==> config.mk <==
export PLATFORM = ihp-sg13g2
export DESIGN_NAME = gray_seq_ctrl
export DESIGN_NICKNAME = d
export VERILOG_FILES = /design/src/rtl/gray_ctrl_pkg.sv /design/src/rtl/gray_updown_cntr.sv /design/src/rtl/gray_seq_ctrl.sv
export SDC_FILE = /design/constraint.sdc
export NUM_CORES = 1
export LEC_CHECK = 0
export CAP_MARGIN = 20
export CORE_AREA = 17 17 80 83
export CTS_CLUSTER_SIZE = 4
export DETAILED_ROUTE_END_ITERATION = 16
export DIE_AREA = 0 0 97 100
export DONT_BUFFER_PORTS = 1
export GPL_TIMING_DRIVEN = 0
export MAX_ROUTING_LAYER = Metal4
export PLACE_DENSITY = 0.75
export SLEW_MARGIN = 20
export SYNTH_ARGS = -nofsm -noshare
export SYNTH_HDL_FRONTEND = slang
export SYNTH_SLANG_ARGS = --single-unit
==> constraint.sdc <==
create_clock -name clk -period 1.57 [get_ports clk]
set_clock_uncertainty 0.15 [all_clocks]
set_input_delay 0.0785 -clock clk [delete_from_list [all_inputs] [get_ports clk]]
set_output_delay 0.0785 -clock clk [all_outputs]
set_load 0.05 [all_outputs]
==> src/rtl/gray_ctrl_pkg.sv <==
`default_nettype none
// ============================================================================
// Module  : gray_ctrl_pkg
// Brief   : Shared op encodings, FSM state type and Gray conversion helper
//           for the Gray-code sequencer.
// Revision: 1.0 - initial release
// ============================================================================
package gray_ctrl_pkg;

    localparam logic [1:0] OP_NOP  = 2'b00;
    localparam logic [1:0] OP_LOAD = 2'b01;
    localparam logic [1:0] OP_UP   = 2'b10;
    localparam logic [1:0] OP_DOWN = 2'b11;

    typedef enum logic [0:0] {
        ST_IDLE = 1'b0,
        ST_RUN  = 1'b1
    } state_t;

    // Operates on a 32-bit container; callers cast to their own width.
    function automatic logic [31:0] bin2gray(input logic [31:0] bin);
        return bin ^ (bin >> 1);
    endfunction

endpackage
`default_nettype wire

==> src/rtl/gray_updown_cntr.sv <==
`default_nettype none
// ============================================================================
// Module  : gray_updown_cntr
// Brief   : Registered up/down binary counter with same-edge Gray output and
//           a registered wrap pulse.
// Revision: 1.0 - initial release
// ============================================================================
module gray_updown_cntr
    import gray_ctrl_pkg::*;
#(
    parameter int WIDTH = 4
) (
    input  logic             clk,
    input  logic             rst,
    input  logic             load,
    input  logic [WIDTH-1:0] load_val,
    input  logic             en,
    input  logic             dir,
    output logic [WIDTH-1:0] bin,
    output logic [WIDTH-1:0] gray,
    output logic             wrap
);

    logic [WIDTH-1:0] bin_d,  bin_q;
    logic [WIDTH-1:0] gray_d, gray_q;
    logic             wrap_d, wrap_q;

    // Gray is derived from the next binary value so both registers move together.
    always_comb begin
        bin_d  = bin_q;
        wrap_d = 1'b0;
        if (load) begin
            bin_d = load_val;
        end else if (en) begin
            if (dir) begin
                bin_d  = bin_q + WIDTH'(1);
                wrap_d = (bin_q == {WIDTH{1'b1}});
            end else begin
                bin_d  = bin_q - WIDTH'(1);
                wrap_d = (bin_q == '0);
            end
        end
        gray_d = WIDTH'(bin2gray(32'(bin_d)));
    end

    always_ff @(posedge clk) begin
        if (rst) begin
            bin_q  <= '0;
            gray_q <= '0;
            wrap_q <= 1'b0;
        end else begin
            bin_q  <= bin_d;
            gray_q <= gray_d;
            wrap_q <= wrap_d;
        end
    end

    assign bin  = bin_q;
    assign gray = gray_q;
    assign wrap = wrap_q;

endmodule
`default_nettype wire

==> src/rtl/gray_seq_ctrl.sv <==
`default_nettype none
// ============================================================================
// Module  : gray_seq_ctrl
// Brief   : Command-driven sequencer (LOAD / UP n / DOWN n) around an up/down
//           Gray-code counter, with done and wrap pulses.
// Revision: 1.0 - initial release
// ============================================================================
module gray_seq_ctrl
    import gray_ctrl_pkg::*;
#(
    parameter int WIDTH = 4,
    parameter int CNT_W = 8
) (
    input  logic             clk,
    input  logic             rst,
    input  logic             cmd_valid,
    output logic             cmd_ready,
    input  logic [1:0]       cmd_op,
    input  logic [CNT_W-1:0] cmd_arg,
    input  logic             pause,
    output logic [WIDTH-1:0] bin_value,
    output logic [WIDTH-1:0] gray_value,
    output logic             busy,
    output logic             done,
    output logic             wrap
);

    state_t           state_d, state_q;
    logic [CNT_W-1:0] remaining_d, remaining_q;
    logic             dir_d, dir_q;
    logic             busy_d, busy_q;
    logic             done_d, done_q;

    logic             w_accept;
    logic             w_load;
    logic             w_en;

    assign cmd_ready = (state_q == ST_IDLE);
    assign w_accept  = cmd_valid & cmd_ready;

    always_comb begin
        state_d     = state_q;
        remaining_d = remaining_q;
        dir_d       = dir_q;
        busy_d      = busy_q;
        done_d      = 1'b0;
        w_load      = 1'b0;
        w_en        = 1'b0;
        case (state_q)
            ST_IDLE: begin
                if (w_accept) begin
                    case (cmd_op)
                        OP_LOAD: begin
                            w_load = 1'b1;
                            done_d = 1'b1;
                        end
                        OP_UP, OP_DOWN: begin
                            dir_d = (cmd_op == OP_UP);
                            if (cmd_arg == '0) begin
                                done_d = 1'b1;
                            end else begin
                                remaining_d = cmd_arg;
                                busy_d      = 1'b1;
                                state_d     = ST_RUN;
                            end
                        end
                        default: ;
                    endcase
                end
            end
            ST_RUN: begin
                // A paused sequence holds everything; the counter's wrap self-clears.
                if (!pause) begin
                    w_en        = 1'b1;
                    remaining_d = remaining_q - CNT_W'(1);
                    if (remaining_q == CNT_W'(1)) begin
                        state_d = ST_IDLE;
                        busy_d  = 1'b0;
                        done_d  = 1'b1;
                    end
                end
            end
            default: state_d = ST_IDLE;
        endcase
    end

    always_ff @(posedge clk) begin
        if (rst) begin
            state_q     <= ST_IDLE;
            remaining_q <= '0;
            dir_q       <= 1'b0;
            busy_q      <= 1'b0;
            done_q      <= 1'b0;
        end else begin
            state_q     <= state_d;
            remaining_q <= remaining_d;
            dir_q       <= dir_d;
            busy_q      <= busy_d;
            done_q      <= done_d;
        end
    end

    gray_updown_cntr #(
        .WIDTH (WIDTH)
    ) u_cntr (
        .clk      (clk),
        .rst      (rst),
        .load     (w_load),
        .load_val (cmd_arg[WIDTH-1:0]),
        .en       (w_en),
        .dir      (dir_q),
        .bin      (bin_value),
        .gray     (gray_value),
        .wrap     (wrap)
    );

    assign busy = busy_q;
    assign done = done_q;

endmodule
`default_nettype wire

==> metrics.txt, run 1 <==
Final #Nets=just under 200; syn_area_per_cell=15.85 µm²; TNS Setup=0 ps; top-count cell post-synth=dfrbpq_1; cell chosen for the clock root=buf_2; max-fanout violation count=0; Post-CTS Setup Inserts=0; Via Count=1074; Post-synth top cells=dfrbpq_1 (20), nor2_1 (19), o21ai_1 (14); r2r endpoint=remaining_q[6]; vias per inst=6.034; reg-to-reg startpoint=state_q; Slew Limit Fails=0; initial antenna violation count=0; critical path endpoint category=flop; gr usage total=0.1007; Final ANT Viol Nets=0; worst reg2reg setup slack=130 ps; port buffer count=0; Synth Flop Type=dfrbpq_1; DP HPWL=3231 µm; Final setup viols=0; Max VDD drop=3.539 mV; CORE AREA=0.003774 mm²; Initial Utilization=0.5712; # fillers=192; final period utilization=0.9147; Cell variety after synth=32; Net Sw Power=between 200 and 300 µW; Critical Path RT=1500 ps; final hold violation count=0; DIE AREA=0.009700 mm²; CTS Buffer Depth=2; flops & latches, synth=20; Pwr Density=446.1 mW/mm²; final wirelength=4268 µm; worst reg2reg path depth=9; CP max FO=8; Seq/Total Area, Yosys=0.4546; grt ovf=0; wire per inst=23.98 µm; DRT Pass-1 Iters=4; I/O pin count=26; Sw Ratio=0.2289; max_cap viols=0; crit-path cells=buf_8, inv_2, buf_1, a22oi_1, buf_2, buf_1, o21ai_1, a22oi_1, nor2_1; share of cells above drive strength 1=0.1011; beginning of the critical path=state_q; Hold WC Path Type=in2reg; Least-Margin Pin Slew=330.5 ps; floorplan row count=16; CP startpoint kind=flop; Tapcell Cnt=0; post-synthesis cell count=136; Seq pwr share=0.690; Synth-to-Final Area Change=20.54%; Crit path largest cell delay=about 210 ps; Syn. warnings=1; H-tree depth=2; GPL Wtd Cong=~0.56; clock network fraction of total power=0.144; CTS Buf Count=5; Sink Count=20; Final WS setup=roughly 130 ps; CP max stage cell=buf_1; largest net degree at the start of global routing=9; Die Wd=97 µm; Critical Path Sink=remaining_q[6]; Critical Path AT=1360 ps; Static Leak=between 80 and 90 nW; Mapped Area=0.002156 mm²; Crit Path Category=reg2reg; Die Height=100 µm; Comb pwr share=0.166; ranking of synthesized cells by area=dfrbpq_1 (45%), nor2_1 (6.4%), o21ai_1 (5.9%); slew margin rel.=0.8682; ANT cells=0; RSZ-0062 raised after global routing=false; initial DRC count=107; Worst-Skew Late Latency=190 ps; Synth top area share=0.4546; Post-Place Worst Slack=between 150 and 200 ps; status=finished clean; number of global-route vias before repair=roughly 1200; first-pass GRT wire length=7236 µm; internal cell power=roughly 890 µW; drc violations=0; clock-pin slew of the registers on the worst-case setup and hold paths=60 ps; fmax=around 700 MHz; CTS tree=built; fin crit period=1436 ps; leading area contributor after synthesis=dfrbpq_1
-- worst min path at each step --
stage                    start              to  slack, ps  cells after the start
finish              cmd_arg[7]            done         20                      4
global route        cmd_arg[7]            done          5                      4
CTS                 cmd_arg[7]            done          7                      4
detailed placement   cmd_op[0]           dir_q         60                      3
global placement    cmd_arg[0]  remaining_q[0]         60                      2
floorplan           cmd_arg[0]  remaining_q[0]         50                      2
-- cells by family after synthesis --
group                  synth area share
buffers and inverters           0.04125
AND/OR/NAND/NOR                  0.2584
flip-flops                       0.4546
other                          0.003367
AO/OA/AOI/OAI                    0.1548
multiplexers                    0.03367
XOR/XNOR                        0.05388
-- cell usage in the layout (no fill, tap or decap), types with 5 or more instances in the layout --
cell           synthesis  layout
nor2_1                19      19
buf_1                  4       9
a21oi_1               11      11
nand2_1                8       8
a22oi_1                6       6
dfrbpq_1              20      20
and2_1                 7       7
buf_2                  2       7
xor2_1                 5       5
o21ai_1               14      14
tiehi                  1      20
dlygate4sd3_1          0      13
-- power by group through the flow --
stage          logic, mW  clock network [mW]  registers [mW]
2_1_floorplan      0.137                   0           0.803
3_3_place_gp       0.157                   0           0.811
3_5_place_dp       0.165                   0           0.811
4_1_cts            0.188               0.175           0.800
5_1_grt            0.215               0.196           0.803
6_report           0.192               0.167           0.800
-- sequential cells by signal (all words and copies together) (netlist names) --
name and count:
busy 1, u_cntr.wrap 1, dir_q 1, u_cntr.bin 4, done 1, remaining_q 8, state_q 1, u_cntr.gray 3
-- per-layer routing --
metal | vias to the layer above | part of all wire | global-route usage | wire length (µm)
Metal3 | 39 | 0.44 | 0.1101 | 1863
Metal4 | 0 | 0.057 | 0.008524 | 245
Metal2 | 486 | 0.51 | 0.1795 | 2160
Metal5 | - | 0 | - | 0
Metal1 | 549 | - | - | -
-- critical path: cells and delay by family (launching register included) --
kind / cells / cell delay (ps)
AOI/OAI and AO/OA: 3 / 260
buffers and inverters: 5 / 640
DFF: 1 / 200
and+or+nand+nor: 1 / 60
-- metrics by stage --
step / hold WS [ps] / cells / total power, mW / util / area [µm²]
floorplan: 46.94 / 155 / 0.9402 / - / 2293
global placement: 57.86 / 155 / 0.9680 / 0.6077 / 2293
detailed placement: 60.05 / 160 / 0.9766 / 0.6173 / 2330
CTS: 7.489 / 178 / 1.163 / 0.6856 / 2587
global route: 5.466 / 178 / 1.214 / 0.6885 / 2598
finish: 17.59 / 178 / 1.159 / 0.6885 / 2598
-- cell type report --
class	instances	area (µm²)	area share
Timing Repair Buffer	18	248.6	0.09567
Clock buffer	5	45.36	0.01746
Buffer	7	70.76	0.02723
Tie cell	20	145.2	0.05587
Multi-Input combinational cell	105	1090	0.4197
Sequential cell	20	979.8	0.3771
Inverter	3	18.14	0.006983
-- timing repair --
action                     in CTS  in global routing
setup endpoints to repair       0                  2
hold endpoints to repair       19                  0
hold buffers                   13                  0
resized for setup               0                  1
(Power assumes the default switching activity.)
==> run 2, diff against run 1 <==
--- a/config.mk
+++ b/config.mk
@@ -13,7 +13,8 @@
 export DONT_BUFFER_PORTS = 1
 export GPL_TIMING_DRIVEN = 0
 export MAX_ROUTING_LAYER = Metal4
-export PLACE_DENSITY = 0.75
+export PLACE_DENSITY = 0.73
+export REMOVE_ABC_BUFFERS = 1
 export SLEW_MARGIN = 20
 export SYNTH_ARGS = -nofsm -noshare
 export SYNTH_HDL_FRONTEND = slang
==> metrics.txt, run 2 (synthesis gave the netlist of run 1 again) <==
status=finished, violations left; failing checks=negative hold slack, max-fanout violations; Post-CTS Setup Inserts=0; multi-input logic area=0.001090 mm²; Final #Nets=185; Crit Path Category=reg2reg; first-pass GRT wire length=5817 µm; Critical Path RT=~1500 ps; CP startpoint kind=flop; port buffer count=0; initial DRC count=90; grt ovf=0; Die Wd=97 µm; floorplan row count=16; Hold WC Path Type=in2reg; clock-pin slew of the registers on the worst-case setup and hold paths=~60 ps; Slew Limit Fails=0; CP max FO=7; CTS Buffer Depth=2; register area=approximately 1000 µm²; final wirelength=between 3000 and 4000 µm; Worst-Skew Late Latency=200 ps; Synth-to-Final Area Change=17.17%; Max VDD drop=3.436 mV; I/O pin count=26; vias per inst=approximately 6.1; final period utilization=0.9413; fmax=676.7 MHz; share of cells above drive strength 1=0.1124; H-tree depth=2; Sink Count=20; Die Height=100 µm; # fillers=around 190; Critical Path AT=approximately 1400 ps; Via Count=between 1000 and 1500; max-fanout violation count=1; Largest Register=remaining_q; CTS Buf Count=5; number of global-route vias before repair=934; most common cell after layout, fill and taps aside=tiehi; CORE AREA=0.003774 mm²; max_cap viols=0; Post-Place Worst Slack=-194.7 ps; wire per inst=23.24 µm; DIE AREA=0.009700 mm²; Static Leak=between 80 and 90 nW; Least-Margin Pin Slew=473.7 ps; Pwr Density=452.8 mW/mm²; Final setup viols=0; cell chosen for the clock root=buf_2; critical path endpoint category=flop; TNS Setup=0 ps; most frequent cells in the layout=tiehi (20), nor2_1 (19), dfrbpq_1 (19), o21ai_1 (14), dlygate4sd3_1 (13); CTS tree=built; gr usage total=0.08032; max reg flops=8; DP HPWL=between 2000 and 3000 µm; Tapcell Cnt=0; RSZ-0062 raised after global routing=false; Final WS setup=92.18 ps; Final ANT Viol Nets=0; GPL Wtd Cong=0.5658; largest net degree at the start of global routing=21; initial antenna violation count=0; DRT Pass-1 Iters=4; final hold violation count=1; fin crit period=between 1000 and 1500 ps; Initial Utilization=0.5712; drc violations=0; smallest hold slack=-27.71 ps; ANT cells=0; slew margin rel.=0.8111
-- run 2: changes by cell type in the layout (fill, tap and decap cells not counted) --
cell      before  now
buf_1          9    0
buf_4          0    1
buf_8          1    0
dfrbpq_1      20   19
dfrbpq_2       0    1
-- run 2: worst paths after layout --
check / cells after the start / end / start / slack [ps]
max: 4 / u_cntr.wrap / u_cntr.bin[0] / 90
min: 4 / remaining_q[7] / cmd_arg[7] / -30
max reg2reg: 4 / u_cntr.wrap / u_cntr.bin[0] / 90
min reg2reg: 2 / remaining_q[5] / remaining_q[5] / 160
-- run 2: timing repair --
action,CTS,global route
hold endpoints to repair,20,16
setup endpoints to repair,10,14
resized for setup,5,1
hold buffers,4,9
-- run 2: routing by layer --
metal,routed length (µm),global-route usage
Metal5,0,-
Metal4,240,0
Metal3,1472,0.07596
Metal2,2215,0.1668
-- run 2: power by group --
part / total [mW] / internal (mW) / switching, mW
logic: 0.173 / 0.0859 / 0.0869
clock network: 0.166 / 0.0633 / 0.103
registers: 0.805 / 0.739 / 0.0654
total: 1.14 / 0.888 / 0.255
-- run 2: final cells by class --
| class | instances | area share |
|---|---|---|
| tie | 20 | 0.05747 |
| inverter | 3 | 0.007184 |
| clock buffer | 5 | 0.01796 |
| timing repair buffer | 16 | 0.09698 |
| sequential | 20 | 0.3887 |
| multi-input combinational | 105 | 0.4318 |
-- run 2: metrics by stage --
step | util | instance area (µm²) | power (mW) | cells
after floorplan | - | 2223 | 0.9297 | 148
after global placement | 0.5889 | 2223 | 0.9537 | 148
after global routing | 0.6692 | 2526 | 1.194 | 169
after CTS | 0.6317 | 2384 | 1.131 | 161
after detailed placement | 0.5966 | 2252 | 0.9593 | 152
final | 0.6692 | 2526 | 1.144 | 169
-- run 2: critical path, stage by stage, from the launching register on --
cell and delay (ps):
dfrbpq_1 400, nand4_1 210, mux2_1 150, nor3_1 70
dlygate4sd3_1 380
==> run 3, diff against run 2 <==
--- a/config.mk
+++ b/config.mk
@@ -12,7 +12,6 @@
 export DIE_AREA = 0 0 97 100
 export DONT_BUFFER_PORTS = 1
 export GPL_TIMING_DRIVEN = 0
-export MAX_ROUTING_LAYER = Metal4
 export PLACE_DENSITY = 0.73
 export REMOVE_ABC_BUFFERS = 1
 export SLEW_MARGIN = 20
==> metrics.txt, run 3 (synthesis gave the netlist of run 1 again) <==
Crit Path Category=reg2reg; Die Height=100 µm; port buffer count=0; max_cap viols=0; max-fanout violation count=1; GPL Wtd Cong=0.4594; Sink Count=20; failing checks=negative hold slack, max-fanout violations; wire per inst=around 23 µm; RSZ-0062 raised after global routing=false; initial antenna violation count=0; drc violations=0; Largest Register=remaining_q; Final ANT Viol Nets=0; initial DRC count=113; Post-CTS Setup Inserts=0; TNS Setup=0 ps; final wirelength=3920 µm; Hold WC Path Type=in2reg; Tapcell Cnt=0; floorplan row count=16; fmax=678.7 MHz; I/O pin count=26; clock-pin slew of the registers on the worst-case setup and hold paths=~60 ps; DP HPWL=2762 µm; grt ovf=0; H-tree depth=2; Post-Place Worst Slack=-194.7 ps; CTS Buffer Depth=2; Least-Margin Pin Slew=between 400 and 500 ps; Metal2 WL=2213 µm; Final #Nets=185; Static Leak=89.85 nW; CTS Buf Count=5; CP max stage cell=dfrbpq_1; Crit path largest cell delay=400 ps; most frequent cells in the layout=tiehi (20), nor2_1 (19), dfrbpq_1 (19), o21ai_1 (14), dlygate4sd3_1 (13); Via Count=1004; Die Wd=a little under 100 µm; max reg flops=8; WL Metal3=~1500 µm; first-pass GRT wire length=5824 µm; share of cells above drive strength 1=0.1124; number of global-route vias before repair=924; Final setup viols=0; Metal4 Resource Use GR=0; busiest grt layer=Metal2; DIE AREA=roughly 0.0097 mm²; Initial Utilization=0.5712; Synth-to-Final Area Change=17.17%; smallest hold slack=-26.54 ps; fin crit period=~1500 ps; Metal2 Track Usage GR=0.1673; Final WS setup=slightly below 100 ps; CP max FO=7; DRT Pass-1 Iters=4; gr usage total=0.05728; Pwr Density=about 450 mW/mm²; ANT cells=0; CP startpoint kind=flop; Critical Path RT=1490 ps; final period utilization=0.9385; # fillers=191; CTS tree=built; CORE AREA=around 0.0038 mm²; critical path endpoint category=flop; Slew Limit Fails=0; status=finished, violations left; crit-path cells=nand4_1, mux2_1, nor3_1, dlygate4sd3_1; largest net degree at the start of global routing=21; vias per inst=5.941; Critical Path AT=around 1400 ps; most common cell after layout, fill and taps aside=tiehi; Max VDD drop=3.429 mV; final hold violation count=1; GR Layer Usage Metal3=0.07596; WL Metal4=between 200 and 250 µm; cell chosen for the clock root=buf_2; slew margin rel.=0.8119; Worst-Skew Late Latency=around 200 ps
run 3: cell counts in the layout (fill, tap and decap cells not counted):
Identical to the previous run, type by type.
run 3: worst max-delay path, delay by kind of cell (launching register included):
family,cells,cell delay (ps)
flops,1,400
buf+inv,1,380
simple gates,2,280
mux,1,150
run 3: area by class of cell:
| class | instances | area, µm² | share of cell area |
|---|---|---|---|
| Inverter | 3 | 18.14 | 0.007184 |
| Multi-Input combinational cell | 105 | 1090 | 0.4318 |
| Tie cell | 20 | 145.2 | 0.05747 |
| Timing Repair Buffer | 16 | 244.9 | 0.09698 |
| Clock buffer | 5 | 45.36 | 0.01796 |
| Sequential cell | 20 | 981.6 | 0.3887 |
run 3: worst paths after layout:
check / from / end / slack, ps / cells after the start
worst min register to register: remaining_q[5] / remaining_q[5] / 160 / 2
worst max-delay path: u_cntr.bin[0] / u_cntr.wrap / 100 / 4
worst min-delay path: cmd_arg[7] / remaining_q[7] / -30 / 4
worst max register to register: u_cntr.bin[0] / u_cntr.wrap / 100 / 4
run 3: through the flow:
| stage | cells | area (µm²) | util | total power [mW] |
|---|---|---|---|---|
| floorplan | 148 | 2223 | - | 0.9297 |
| detailed placement | 152 | 2252 | 0.5966 | 0.9593 |
| global placement | 148 | 2223 | 0.5889 | 0.9537 |
| global route | 169 | 2526 | 0.6692 | 1.194 |
| CTS | 161 | 2384 | 0.6317 | 1.131 |
| finish | 169 | 2526 | 0.6692 | 1.144 |
run 3: layer usage:
metal,vias up,part of all wire
Metal5,-,0
Metal4,0,0.059
Metal3,39,0.38
Metal2,434,0.56
Metal1,531,-
run 3: timing repair:
action,in CTS,in global routing
setup endpoints to repair,10,14
hold endpoints to repair,20,16
hold buffers,4,9
gates resized for setup,5,1
run 3: power breakdown:
part           total [mW]  switching, mW  internal, mW
Clock               0.166          0.103        0.0633
Sequential          0.805         0.0652         0.739
Combinational       0.173         0.0871        0.0859
Total                1.14          0.255         0.888
